==> src/rtl/seq_divider16by8_if.sv <==
// ----------------------------------------------------------------------------
// seq_divider16by8_if
//   Handshake bundle for the 16-by-8 sequential divider.
//   Operand side : in_valid / in_ready / dividend / divisor
//   Result side  : out_valid / out_ready / quotient / remainder / div_by_zero
//   master : the producer/consumer talking to the divider
//   slave  : the divider itself
// ----------------------------------------------------------------------------
interface seq_divider16by8_if #(
  parameter int DW = 16,
  parameter int VW = 8
);
  logic          in_valid;
  logic          in_ready;
  logic [DW-1:0] dividend;
  logic [VW-1:0] divisor;
  logic          out_valid;
  logic          out_ready;
  logic [DW-1:0] quotient;
  logic [VW-1:0] remainder;
  logic          div_by_zero;

  modport master (
    output in_valid, dividend, divisor, out_ready,
    input  in_ready, out_valid, quotient, remainder, div_by_zero
  );

  modport slave (
    input  in_valid, dividend, divisor, out_ready,
    output in_ready, out_valid, quotient, remainder, div_by_zero
  );
endinterface

==> src/rtl/seq_divider16by8.sv <==
// ----------------------------------------------------------------------------
// seq_divider16by8
//   Radix-2 restoring divider: unsigned DW-bit dividend / VW-bit divisor,
//   one quotient bit per clock. A divisor of zero skips the iterations and
//   returns quotient = all ones, remainder = dividend[VW-1:0], div_by_zero = 1.
// Ports
//   clk   : rising-edge clock
//   rst_n : asynchronous active-low reset
//   bus   : slave side of seq_divider16by8_if (operand and result handshakes)
// All interface outputs come straight from flops.
// ----------------------------------------------------------------------------
module seq_divider16by8 #(
  parameter int DW = 16,
  parameter int VW = 8
) (
  input logic               clk,
  input logic               rst_n,
  seq_divider16by8_if.slave bus
);
  localparam int CW = $clog2(DW);

  typedef enum logic [1:0] {
    IDLE = 2'd0,
    BUSY = 2'd1,
    DONE = 2'd2
  } state_e;

  state_e        state_q, state_d;
  logic [VW:0]   rem_q, rem_d;        // partial remainder, MSB is the trial sign
  logic [DW-1:0] quo_q, quo_d;        // dividend shifts out, quotient shifts in
  logic [VW-1:0] dvs_q, dvs_d;
  logic [CW-1:0] cnt_q, cnt_d;
  logic          in_ready_q, in_ready_d;
  logic          out_valid_q, out_valid_d;
  logic [DW-1:0] quotient_q, quotient_d;
  logic [VW-1:0] remainder_q, remainder_d;
  logic          dbz_q, dbz_d;

  logic          accept_s;
  logic          take_s;
  logic          last_s;
  logic [VW:0]   shift_s;
  logic [VW:0]   trial_s;
  logic          qbit_s;
  logic [VW:0]   rem_next_s;
  logic [DW-1:0] quo_next_s;

  assign accept_s = bus.in_valid && in_ready_q;
  assign take_s   = out_valid_q && bus.out_ready;
  assign last_s   = (cnt_q == CW'(DW - 1));

  // One restoring step. The remainder is always below the divisor, so the
  // shifted value fits in VW+1 bits and the trial MSB is a clean sign bit.
  assign shift_s    = (rem_q << 1) | {{VW{1'b0}}, quo_q[DW-1]};
  assign trial_s    = shift_s - {1'b0, dvs_q};
  assign qbit_s     = ~trial_s[VW];
  assign rem_next_s = qbit_s ? trial_s : shift_s;
  assign quo_next_s = {quo_q[DW-2:0], qbit_s};

  // FSM state register
  always_ff @(posedge clk or negedge rst_n) begin
    if (!rst_n) begin
      state_q <= IDLE;
    end else begin
      state_q <= state_d;
    end
  end

  // FSM next-state logic
  always_comb begin
    state_d = state_q;
    case (state_q)
      IDLE: begin
        if (accept_s) begin
          state_d = (bus.divisor == '0) ? DONE : BUSY;
        end else begin
          state_d = IDLE;
        end
      end
      BUSY: begin
        if (last_s) begin
          state_d = DONE;
        end else begin
          state_d = BUSY;
        end
      end
      DONE: begin
        if (take_s) begin
          state_d = IDLE;
        end else begin
          state_d = DONE;
        end
      end
      default: state_d = IDLE;
    endcase
  end

  // FSM output and datapath next-value logic
  always_comb begin
    rem_d       = rem_q;
    quo_d       = quo_q;
    dvs_d       = dvs_q;
    cnt_d       = cnt_q;
    out_valid_d = out_valid_q;
    quotient_d  = quotient_q;
    remainder_d = remainder_q;
    dbz_d       = dbz_q;
    in_ready_d  = (state_d == IDLE);
    case (state_q)
      IDLE: begin
        if (accept_s) begin
          quo_d = bus.dividend;
          dvs_d = bus.divisor;
          rem_d = '0;
          cnt_d = '0;
          dbz_d = 1'b0;
        end else begin
          cnt_d = cnt_q;
        end
      end
      BUSY: begin
        rem_d = rem_next_s;
        quo_d = quo_next_s;
        cnt_d = cnt_q + CW'(1);
        if (last_s) begin
          out_valid_d = 1'b1;
          quotient_d  = quo_next_s;
          remainder_d = rem_next_s[VW-1:0];
          dbz_d       = 1'b0;
        end else begin
          out_valid_d = 1'b0;
        end
      end
      DONE: begin
        if (take_s) begin
          out_valid_d = 1'b0;
        end else if (!out_valid_q) begin
          // Only a zero divisor enters DONE without a result: publish it one
          // cycle after the accept, from the still-unshifted dividend.
          out_valid_d = 1'b1;
          quotient_d  = '1;
          remainder_d = quo_q[VW-1:0];
          dbz_d       = 1'b1;
        end else begin
          out_valid_d = 1'b1;
        end
      end
      default: begin
        out_valid_d = 1'b0;
      end
    endcase
  end

  // Datapath and registered output flops
  always_ff @(posedge clk or negedge rst_n) begin
    if (!rst_n) begin
      rem_q       <= '0;
      quo_q       <= '0;
      dvs_q       <= '0;
      cnt_q       <= '0;
      in_ready_q  <= 1'b0;
      out_valid_q <= 1'b0;
      quotient_q  <= '0;
      remainder_q <= '0;
      dbz_q       <= 1'b0;
    end else begin
      rem_q       <= rem_d;
      quo_q       <= quo_d;
      dvs_q       <= dvs_d;
      cnt_q       <= cnt_d;
      in_ready_q  <= in_ready_d;
      out_valid_q <= out_valid_d;
      quotient_q  <= quotient_d;
      remainder_q <= remainder_d;
      dbz_q       <= dbz_d;
    end
  end

  assign bus.in_ready    = in_ready_q;
  assign bus.out_valid   = out_valid_q;
  assign bus.quotient    = quotient_q;
  assign bus.remainder   = remainder_q;
  assign bus.div_by_zero = dbz_q;

endmodule

==> src/flat_wrapper.sv <==
// flat-port wrapper written by rule: the top's interface ports become plain ports
module seq_divider16by8_flat 
#(
  parameter int DW = 16,
  parameter int VW = 8
)
  (clk, rst_n, bus_in_valid, bus_dividend, bus_divisor, bus_out_ready, bus_in_ready, bus_out_valid, bus_quotient, bus_remainder, bus_div_by_zero);
  seq_divider16by8_if #(.DW(DW), .VW(VW)) bus_i ();
  input logic clk;
  input logic rst_n;
  input wire logic [$bits(bus_i.in_valid)-1:0] bus_in_valid;
  input wire logic [$bits(bus_i.dividend)-1:0] bus_dividend;
  input wire logic [$bits(bus_i.divisor)-1:0] bus_divisor;
  input wire logic [$bits(bus_i.out_ready)-1:0] bus_out_ready;
  output wire logic [$bits(bus_i.in_ready)-1:0] bus_in_ready;
  output wire logic [$bits(bus_i.out_valid)-1:0] bus_out_valid;
  output wire logic [$bits(bus_i.quotient)-1:0] bus_quotient;
  output wire logic [$bits(bus_i.remainder)-1:0] bus_remainder;
  output wire logic [$bits(bus_i.div_by_zero)-1:0] bus_div_by_zero;
  assign bus_i.in_valid = bus_in_valid;
  assign bus_i.dividend = bus_dividend;
  assign bus_i.divisor = bus_divisor;
  assign bus_i.out_ready = bus_out_ready;
  assign bus_in_ready = bus_i.in_ready;
  assign bus_out_valid = bus_i.out_valid;
  assign bus_quotient = bus_i.quotient;
  assign bus_remainder = bus_i.remainder;
  assign bus_div_by_zero = bus_i.div_by_zero;
  seq_divider16by8 #(.DW(DW), .VW(VW)) u_core (.clk(clk), .rst_n(rst_n), .bus(bus_i));
endmodule
==> config.mk <==
export PLATFORM = asap7
export DESIGN_NAME = seq_divider16by8_flat
export DESIGN_NICKNAME = d
export VERILOG_FILES = /design/src/rtl/seq_divider16by8_if.sv /design/src/rtl/seq_divider16by8.sv /design/src/flat_wrapper.sv
export SDC_FILE = /design/constraint.sdc
export NUM_CORES = 1
export LEC_CHECK = 0
export BUFFER_PORTS_ARGS = -buffer_cell BUFx2_ASAP7_75t_R
export CAP_MARGIN = 20
export CELL_PAD_IN_SITES_DETAIL_PLACEMENT = 0
export CELL_PAD_IN_SITES_GLOBAL_PLACEMENT = 1
export CORE_MARGIN = 1.2
export CORE_UTILIZATION = 50
export CORNER = BC
export CTS_CLUSTER_DIAMETER = 10
export DETAILED_ROUTE_END_ITERATION = 16
export GPL_TIMING_DRIVEN = 0
export HOLD_SLACK_MARGIN = 15.0
export PLACE_DENSITY_LB_ADDON = 0.1
export SKIP_LAST_GASP = 1
export SLEW_MARGIN = 20
export SYNTH_ARGS = -nofsm -noshare
export SYNTH_HDL_FRONTEND = slang
export SYNTH_SLANG_ARGS = --single-unit
==> constraint.sdc <==
# times in ps, capacitances in fF
create_clock -name clk -period 500 [get_ports clk]
set_input_delay 50 -clock clk [delete_from_list [all_inputs] [get_ports clk]]
set_output_delay 50 -clock clk [all_outputs]
set_load 0.5 [all_outputs]
==> results of run 1 <==
## power by group
group | switching [mW] | internal (mW)
sequential | 0.0885 | 0.335
combinational | 0.414 | 0.457
clock | 0.0781 | 0.0577
## worst register-to-register path, delay by kind of cell, from the launching register on
| family | cells | stage delay [ps] |
|---|---|---|
| adders and majority gates | 2 | 46 |
| DFF | 1 | 59 |
| AOI/OAI and AO/OA | 4 | 99 |
| and+or+nand+nor | 2 | 39 |
| buffers and inverters | 1 | 16 |
## worst paths after layout
kind,slack [ps],depth (start not counted),to
worst min-delay path,21,3,u_core.state_q[1]
max in group asynchronous,416,4,u_core.quo_q[12]
worst min register to register,39,1,u_core.bus.quotient[0]
worst max register to register,228,9,u_core.bus.remainder[1]
worst max-delay path,228,9,u_core.bus.remainder[1]
min in group asynchronous,23,3,u_core.dvs_q[6]
## metrics by stage
stage | instance area (sq um) | hold WS (ps) | utilization (%) | worst slack (ps)
4_1_cts | 65.4 | 18.9 | 61.5 | 228
3_5_place_dp | 63.6 | 39.0 | 59.8 | 233
5_1_grt | 66.2 | 17.0 | 62.2 | 219
2_1_floorplan | 57.5 | 33.1 | - | 250
3_3_place_gp | 63.6 | 38.6 | 59.8 | 236
6_report | 66.2 | 20.6 | 62.2 | 228
## sequential cells by signal (all words and copies together), names as in the netlist
register,cells
u_core.bus.div_by_zero,1
u_core.bus.in_ready,1
u_core.bus.out_valid,1
u_core.bus.quotient,16
u_core.bus.remainder,8
u_core.cnt_q,4
u_core.dvs_q,8
u_core.quo_q,16
u_core.rem_q,8
u_core.state_q,2
## logic make-up after synthesis
group / count (synthesis) / synth area share, %
buffers and inverters: 73 / 7.36
adder cells (fa/ha/maj): 4 / 1.09
XOR/XNOR: 15 / 4.56
flip-flops: 65 / 45.1
AND/OR/NAND/NOR: 91 / 15.3
AO/OA/AOI/OAI: 122 / 26.6
other: 1 / 0.0800
## cells in the final DEF (no fill, tap or decap), types with 5 or more instances in the layout
| cell type | count |
|---|---|
| BUFx2 | 87 |
| DFFASRHQNx1 | 65 |
| TIEHIx1 | 65 |
| INVx1 | 49 |
| NAND2x1 | 26 |
| AOI21x1 | 26 |
| OA21x2 | 22 |
| AO21x1 | 21 |
| OA211x2 | 19 |
| AND3x1 | 17 |
| AND2x2 | 14 |
| OR3x1 | 13 |
| AO32x1 | 7 |
| XNOR2x2 | 7 |
| XNOR2x1 | 6 |
| NOR2x1 | 5 |
| OA222x2 | 5 |
## layer usage
layer	part of all wire, %	vias up	GRT usage (%)
M7	0	-	0
M6	0	0	0
M5	3.0	0	2.23
M4	11	37	2.21
M3	46	300	15.6
M2	41	2251	22.4
M1	-	1485	-
## what timing repair did
item / 4_1_cts / 5_1_grt
hold buffers: 3 / 2
endpoints found under the hold margin: 3 / 4
resized for setup: 0 / 0
## area by class of cell
| type | instances | share of cell area (%) |
|---|---|---|
| multi-input combinational | 232 | 39.3 |
| sequential | 65 | 37.2 |
| timing repair buffer | 61 | 7.47 |
| tie | 65 | 4.30 |
| inverter | 51 | 3.41 |
| tap | 76 | 3.35 |
| buffer | 22 | 2.67 |
| clock buffer | 11 | 1.70 |
| clock inverter | 5 | 0.639 |
==> results.py, run 1 <==
metrics = {
    "timing": {
        "rsz0062_at_grt": "false",
        "clock_skew_ps": 4.45,
        "fin_crit_ps": 272,
        "layout_worst_path_cycle_share_pct": 54.3,
        "max_freq_mhz": 3680,
        "setup_viol": 0,
        "hold_violations": 0,
        "tightest_slew_ps": 75.5,
        "relSlewSlack_pct": 76.4,
        "fin_setup_tns_ps": 0,
        "drv_slew": 0,
    },
    "power": {
        "p_per_area_mw_per_mm2": 21600,
        "power_mw": 1.43,
        "irDropWorstVdd_mv": 9.52,
        "p_leak_nw": 33.0,
    },
    "setup_path": {
        "r2r-start": "u_core.quo_q[15]",
        "critPathTopFamily": "compound AO/OA/AOI/OAI gates",
        "arrival_ps": 305,
        "worst_setup_path_end_kind": "flop",
        "critPathMaxStageDelay_ps": 59,
        "critPathSlowestCell": "DFFASRHQNx1",
        "cpMostUsedCell": "OA211x2",
        "crit_required_ps": 533,
        "path_cells": "AND2x2 -> FAx1 -> MAJx2 -> OA211x2 -> OA211x2 -> BUFx6f -> NOR2x2 -> AO21x1 -> OA222x2",
        "cp_max_fo": 8,
        "criticalPathCategory": "reg -> reg",
        "start_kind": "flop",
        "critPathBufInv": 1,
        "crit_path_start": "u_core.quo_q[15]",
    },
    "clock_tree": {
        "cts_buffer_depth": 2,
        "cts.htree.levels": 3,
        "path_clk_slew_ps": 26,
        "cts_tree": "done",
        "clk_latency_ps": 46,
        "cts.sinks": 65,
        "cts_root_buffer": "BUFx2",
        "cts_buffers": 9,
        "post-cts-setup-buffer-count": 0,
    },
    "grt": {
        "grt_overflow_total": 0,
        "grt_start_max_net_pins": 66,
        "grt_pass1_vias": 3641,
        "grt_util_all_layers_pct": 8.61,
        "grt_pass1_wl_um": 1820,
    },
    "placed_design": {
        "gp_congestion": 0.567,
        "dpl.hpwl_um": 876,
        "portBuffers": 54,
        "dp.cells": 565,
    },
    "worst_hold_path": {
        "hold_class": "in -> reg",
        "hold_start": "bus_out_ready",
    },
    "floorplan": {
        "fp.dieArea_sq_um": 165,
        "core_area_sq_um": 106,
        "io_pins": 55,
        "die_y_um": 12.9,
        "rows": 38,
        "initial_core_util_pct": 51.4,
        "die_x_um": 12.9,
    },
    "route": {
        "wl_per_cell_um": 1.97,
        "drtIter0Drc": 121,
        "drtAntennaViolNets": 0,
        "wl_um": 1160,
        "routed-wl-m3_um": 528,
        "via_count": 4073,
        "wl_m2_um": 471,
        "vias_per_cell": 6.93,
        "drcViolationCount": 0,
        "drt_first_pass_iters": 4,
        "wl_m4_um": 125,
    },
    "final_layout": {
        "fillers": 593,
        "synthToLayoutAreaGrowth_pct": 21.0,
        "multi_input_area_sq_um": 26.0,
        "drive_above_1_share_pct": 36.1,
        "fin_cells": 588,
        "regArea_sq_um": 24.6,
        "diodes": 0,
        "layout.nets": 536,
    },
    "synthesis": {
        "ys_seq_elements": 65,
        "syn_inst": 371,
        "synth-async-reset-ratio_pct": 100,
        "ys_warn_count": 1,
        "synth.top_cell.area_share_pct": 45.1,
        "synth_common_cells": "DFFASRHQNx1 (65), INVx1 (49), AOI21x1 (26), NAND2x1 (26), OA21x2 (22)",
        "yosysUniqueCellTypes": 41,
        "netlist.top_cell.by_area": "DFFASRHQNx1",
        "synth_area_leaders": "DFFASRHQNx1 (45%), AOI21x1 (5.5%), NAND2x1 (4.2%)",
        "netlist_area_sq_um": 54.7,
        "avgSynthCellArea_sq_um": 0.147,
        "synth_flop_cell": "DFFASRHQNx1",
        "yosysMostFrequentCell": "DFFASRHQNx1",
        "ys_seq_area_share_pct": 45.1,
    },
    "status": {
        "status": "complete, no violations",
    },
    "job": {
        "maxCapViolCount": 0,
    },
}
Note: power is estimated with default switching activity, not from simulation.
==> inputs of run 2 (changes only) <==
- CORE_UTILIZATION: 50 -> 47
- clock period: 500 -> 260 ps (I/O delays scaled with it)
==> run 2 against run 1 <==
Effect of this change:
- register-to-register slack lost 230 ps
- hold slack lost 3.7 ps
- critical path depth is the same
- power grew 100%
- first-iteration DRC count shrank 8.3%
- clock power grew 100%
- final area grew 3.5%
- clock-buffer cell count is the same
- clock skew shrank 1.6 ps
- core utilization shrank 1.4 points
- cell count grew 5.6%
- critical endpoint is now u_core.bus.remainder[3]
- largest cell class unchanged
- largest power group unchanged
- highest routed layer unchanged
==> results.py, run 2 (same netlist as run 1, synthesis figures left out) <==
metrics = {
    "setup_path": {
        "critPathSlowestCell": "DFFASRHQNx1",
        "cp_max_fo": 8,
        "arrival_ps": 291,
        "start_kind": "flop",
        "critPathMaxStageDelay_ps": 44,
        "criticalPathCategory": "reg -> reg",
        "worst_setup_path_end_kind": "flop",
        "cpMostUsedCell": "OA211x2",
        "crit_required_ps": 292,
        "path_cells": "INVx2 -> AND2x4 -> FAx1 -> MAJx2 -> OA211x2 -> OA211x2 -> OA21x2 -> XNOR2x1 -> OA222x2",
    },
    "power": {
        "power.clock.fraction_pct": 9.6,
        "swShare_pct": 39.5,
        "p_comb_share_pct": 61.7,
        "p_sw_mw": 1.13,
        "irDropWorstVdd_mv": 24.3,
        "p_leak_nw": 34.4,
        "p_int_mw": 1.73,
        "p_per_area_mw_per_mm2": 41700,
        "pwr-share-seq_pct": 28.7,
    },
    "grt": {
        "use_m4_pct": 1.95,
        "grt_use_m3_pct": 15.9,
        "grt_pass1_vias": 3770,
        "grt_overflow_total": 0,
        "grt_util_all_layers_pct": 8.46,
        "m2_usage_pct": 20.7,
        "grt_start_max_net_pins": 66,
        "grt_pass1_wl_um": 1910,
        "top_usage_layer": "M2",
    },
    "clock_tree": {
        "cts_tree": "done",
        "cts_buffers": 9,
        "cts.htree.levels": 3,
        "cts_buffer_depth": 2,
        "cts.sinks": 65,
        "path_clk_slew_ps": 16,
        "cts_root_buffer": "BUFx4",
        "clk_latency_ps": 46,
    },
    "final_layout": {
        "synthToLayoutAreaGrowth_pct": 25.2,
        "final_common_cell": "BUFx2",
        "post-route-util_pct": 60.8,
        "layout.nets": 570,
        "final_cell_mix": "BUFx2 (106), DFFASRHQNx1 (65), TIEHIx1 (65)",
        "drive_above_1_share_pct": 40.0,
        "diodes": 0,
        "fin_cells": 621,
    },
    "timing": {
        "fin_setup_tns_ps": 0,
        "clock_skew_ps": 2.81,
        "relSlewSlack_pct": 26.7,
        "setup_viol": 0,
        "fin_crit_ps": 258,
        "max_freq_mhz": 3870,
        "rsz0062_at_grt": "true",
        "hold_violations": 0,
        "tightest_slew_ps": 235,
        "drv_slew": 0,
        "layout_worst_path_cycle_share_pct": 99.3,
    },
    "route": {
        "drtAntennaViolNets": 0,
        "wl_per_cell_um": 1.97,
        "drcViolationCount": 0,
        "drtIter0Drc": 111,
        "wl_m4_um": 102,
        "wl_um": 1220,
        "vias_per_cell": 6.71,
        "routed-wl-m3_um": 577,
        "drt_first_pass_iters": 2,
        "wl_m2_um": 498,
        "via_count": 4168,
    },
    "placed_design": {
        "dp.cells": 567,
        "dpl.hpwl_um": 895,
        "portBuffers": 54,
        "gp_congestion": 0.572,
    },
    "floorplan": {
        "core_area_sq_um": 113,
        "die_x_um": 13.2,
        "rows": 39,
        "initial_core_util_pct": 48.6,
        "die_y_um": 13.2,
        "fp.dieArea_sq_um": 174,
        "io_pins": 55,
    },
    "status": {
        "status": "complete, no violations",
    },
    "worst_hold_path": {
        "hold_class": "in -> reg",
    },
    "job": {
        "maxCapViolCount": 0,
    },
}
==> run 2: worst paths after layout <==
path / cells after the start / start / slack, ps / to
setup / recovery: 9 / u_core.dvs_q[0] / 2 / u_core.bus.remainder[3]
hold reg to reg: 1 / u_core.bus.quotient[0] / 39 / u_core.bus.quotient[0]
hold / removal: 4 / bus_divisor[7] / 17 / u_core.dvs_q[7]
setup reg to reg: 9 / u_core.dvs_q[0] / 2 / u_core.bus.remainder[3]
min in group asynchronous: 1 / rst_n / 20 / u_core.bus.quotient[0]
max in group asynchronous: 1 / rst_n / 191 / u_core.rem_q[1]
==> run 2: worst max-delay path: cells and delay by family, from the launching register on <==
kind | cells | cell delay (ps)
fa+ha+maj | 2 | 49
simple gates | 1 | 15
compound gates | 4 | 106
buf+inv | 1 | 10
xor+xnor | 1 | 17
flops | 1 | 44
==> run 2: cell type report <==
type                    count  area [sq um]
fillers                   619          44.1
multi-input cells         232          26.0
flip-flops and latches     65          24.6
repair buffers             96          7.25
tie cells                  65          2.84
inverters                  51          2.27
well taps                  78          2.27
plain buffers              21          1.62
clock buffers              11          1.39
clock inverters             2         0.160
==> run 2: power by group through the flow <==
stage	clock network, mW	registers [mW]	logic, mW
CTS	0.274	0.820	1.73
floorplan	0	0.807	1.43
global placement	0	0.830	1.66
global route	0.287	0.833	1.83
detailed placement	0	0.833	1.67
finish	0.273	0.821	1.76
==> run 2: layer usage <==
metal	share of wire, %	vias up
M6	0	0
M2	41	2350
M7	0	-
M4	8.3	39
M1	-	1549
M5	3.8	0
M3	47	230
==> run 2: through the flow <==
step | power [mW] | hold slack, ps | setup slack (ps) | area (sq um)
3_5_place_dp | 2.50 | 37.8 | -7.29 | 63.7
5_1_grt | 2.95 | 15.3 | -5.25 | 68.5
4_1_cts | 2.83 | 15.4 | 0.378 | 67.8
2_1_floorplan | 2.24 | 9.10 | 10.4 | 57.5
3_3_place_gp | 2.49 | 37.3 | -6.06 | 63.7
6_report | 2.86 | 16.9 | 1.70 | 68.5
==> run 2: timing repair <==
| action | 4_1_cts | 5_1_grt |
|---|---|---|
| setup buffers | 4 | 5 |
| gates resized for setup | 1 | 1 |
| hold endpoints to repair | 26 | 4 |
| gates cloned | 0 | 0 |
| pin swaps | 2 | 7 |
| endpoints found under the setup margin | 13 | 14 |
| hold buffers | 29 | 4 |
==> inputs of run 3 (changes only) <==
- REMOVE_ABC_BUFFERS: unset -> 1
==> run 3 against run 2 <==
Effect of this change:
- clock power rose by 12%
- clock-buffer cell count rose by 2
- non-clock buffer count fell by 16
- maximum frequency rose by 0.70%
- wire length fell by 3.7%
- sequential power rose by 2%
- combinational power fell by 2%
- first-iteration DRC count fell by 9.9%
- clock skew barely moved
- hold slack got worse by 3.2 ps
- worst setup slack improved by 1.8 ps
- critical endpoint is now u_core.bus.remainder[1]
==> results.py, run 3 (same netlist as run 1, synthesis figures left out) <==
metrics = {
    "final_layout": {
        "synthToLayoutAreaGrowth_pct": 24.4,
        "post-route-util_pct": 60.5,
        "layout.nets": 556,
        "regArea_sq_um": 24.6,
        "drive_above_1_share_pct": 39.7,
        "diodes": 0,
        "final_common_cell": "BUFx2",
        "fillers": 665,
        "fin_cells": 610,
        "multi_input_area_sq_um": 26.5,
        "final_cell_mix": "BUFx2 (88), DFFASRHQNx1 (65), TIEHIx1 (65)",
    },
    "floorplan": {
        "core_area_sq_um": 113,
        "initial_core_util_pct": 48.6,
        "io_pins": 55,
        "rows": 39,
        "fp.dieArea_sq_um": 174,
        "die_y_um": 13.2,
        "die_x_um": 13.2,
    },
    "setup_path": {
        "critPathBufInv": 1,
        "criticalPathCategory": "reg -> reg",
        "start_kind": "flop",
        "cpMostUsedCell": "OA211x2",
        "critPathSlowestCell": "DFFASRHQNx1",
        "arrival_ps": 290,
        "critPathTopFamily": "compound AO/OA/AOI/OAI gates",
        "path_cells": "INVx2 -> AND2x4 -> FAx1 -> MAJx2 -> OA211x2 -> OA211x2 -> NOR2x2 -> AO21x1 -> OA222x2",
        "crit_required_ps": 293,
        "critPathMaxStageDelay_ps": 43,
        "worst_setup_path_end_kind": "flop",
        "cp_max_fo": 8,
    },
    "placed_design": {
        "dp.cells": 545,
        "dpl.hpwl_um": 777,
        "portBuffers": 54,
        "gp_congestion": 0.554,
        "pre_cts_slack_ps": -164,
    },
    "route": {
        "via_count": 4173,
        "drtAntennaViolNets": 0,
        "drt_first_pass_iters": 4,
        "wl_per_cell_um": 1.93,
        "drcViolationCount": 0,
        "wl_um": 1180,
        "drtIter0Drc": 100,
        "vias_per_cell": 6.84,
    },
    "timing": {
        "hold_violations": 0,
        "rsz0062_at_grt": "true",
        "setup_viol": 0,
        "fin_crit_ps": 256,
        "relSlewSlack_pct": 26.0,
        "fin_setup_tns_ps": 0,
        "layout_worst_path_cycle_share_pct": 98.7,
        "clock_skew_ps": 2.86,
        "drv_slew": 0,
        "tightest_slew_ps": 237,
        "layout_setup_ws_ps": 3.50,
        "max_freq_mhz": 3900,
    },
    "power": {
        "p_sw_mw": 1.14,
        "p_int_mw": 1.73,
        "power_mw": 2.87,
        "p_per_area_mw_per_mm2": 42100,
        "pwr-share-seq_pct": 29.2,
        "irDropWorstVdd_mv": 19.0,
        "p_comb_share_pct": 60.1,
        "swShare_pct": 39.7,
        "power.clock.fraction_pct": 10.7,
        "p_leak_nw": 34.2,
    },
    "grt": {
        "grt_pass1_wl_um": 1870,
        "grt_util_all_layers_pct": 8.28,
        "grt_pass1_vias": 3678,
        "grt_start_max_net_pins": 66,
        "grt_overflow_total": 0,
    },
    "worst_hold_path": {
        "hold_class": "in -> async",
    },
    "clock_tree": {
        "cts.htree.levels": 3,
        "path_clk_slew_ps": 17,
        "cts_buffer_depth": 2,
        "cts_root_buffer": "BUFx4",
        "cts.sinks": 65,
        "cts_buffers": 9,
        "cts_tree": "done",
        "clk_latency_ps": 47,
    },
    "job": {
        "maxCapViolCount": 0,
    },
    "status": {
        "status": "complete, no violations",
    },
}
-- run 3: changes by cell type in the layout (fill, tap and decap cells not counted), sizes merged --
| cell | before | now |
|---|---|---|
| INV | 53 | 54 |
| NAND2 | 26 | 27 |
| BUF | 128 | 114 |
| NOR2 | 6 | 7 |
-- run 3: what timing repair did --
| item | CTS | global route |
|---|---|---|
| cloned | 2 | 0 |
| hold endpoints to repair | 26 | 2 |
| endpoints found under the setup margin | 53 | 13 |
| setup buffers | 7 | 7 |
| pin swaps | 4 | 4 |
| resized for setup | 8 | 2 |
| hold buffers | 31 | 2 |
-- run 3: final cells by class --
cell class	count	area share [%]
Tie cell	65	4.18
Tap cell	78	3.34
Inverter	51	3.34
Timing Repair Buffer	101	11.2
Clock inverter	3	0.364
Clock buffer	13	2.40
Sequential cell	65	36.2
Multi-Input combinational cell	234	39.0
-- run 3: worst paths after layout --
kind                                              from                 endpoint  slack [ps]  depth (start not counted)
worst min-delay path                             rst_n          u_core.dvs_q[7]          14                          1
worst min register to register  u_core.bus.quotient[0]   u_core.bus.quotient[0]          39                          1
worst max register to register         u_core.dvs_q[0]  u_core.bus.remainder[1]           4                          9
worst max-delay path                   u_core.dvs_q[0]  u_core.bus.remainder[1]           4                          9
min in group clk                        bus_divisor[1]          u_core.dvs_q[1]          16                          4
max in group asynchronous                        rst_n  u_core.bus.remainder[0]         194                          1
-- run 3: power by group through the flow --
stage / sequential [mW] / combinational, mW / clock [mW]
after CTS: 0.841 / 1.65 / 0.309
after global placement: 0.856 / 1.58 / 0
after detailed placement: 0.858 / 1.59 / 0
after global routing: 0.853 / 1.80 / 0.320
after floorplan: 0.832 / 1.36 / 0
final: 0.837 / 1.72 / 0.307
-- run 3: metal layers --
layer	track usage (%)	wire, um	up-vias	part of all wire [%]
M1	-	-	1526	-
M2	20.5	468	2361	40
M3	15.3	556	243	47
M4	2.13	113	43	9.6
M5	2.83	40	0	3.4
M6	0	0	0	0
M7	0	0	-	0
-- run 3: worst register-to-register path, stage by stage (launching register included) --
cell and delay (ps):
DFFASRHQNx1 43, INVx2 11, AND2x4 16, FAx1 17, MAJx2 26, OA211x2 27
OA211x2 35, NOR2x2 21, AO21x1 20, OA222x2 25
-- run 3: through the flow --
step                      cell area, sq um  hold WS, ps
after floorplan                       55.7         9.10
after global placement                61.9         36.6
after detailed placement              61.9         36.6
after CTS                             67.2         15.2
after global routing                  68.1         15.4
final                                 68.1         13.7
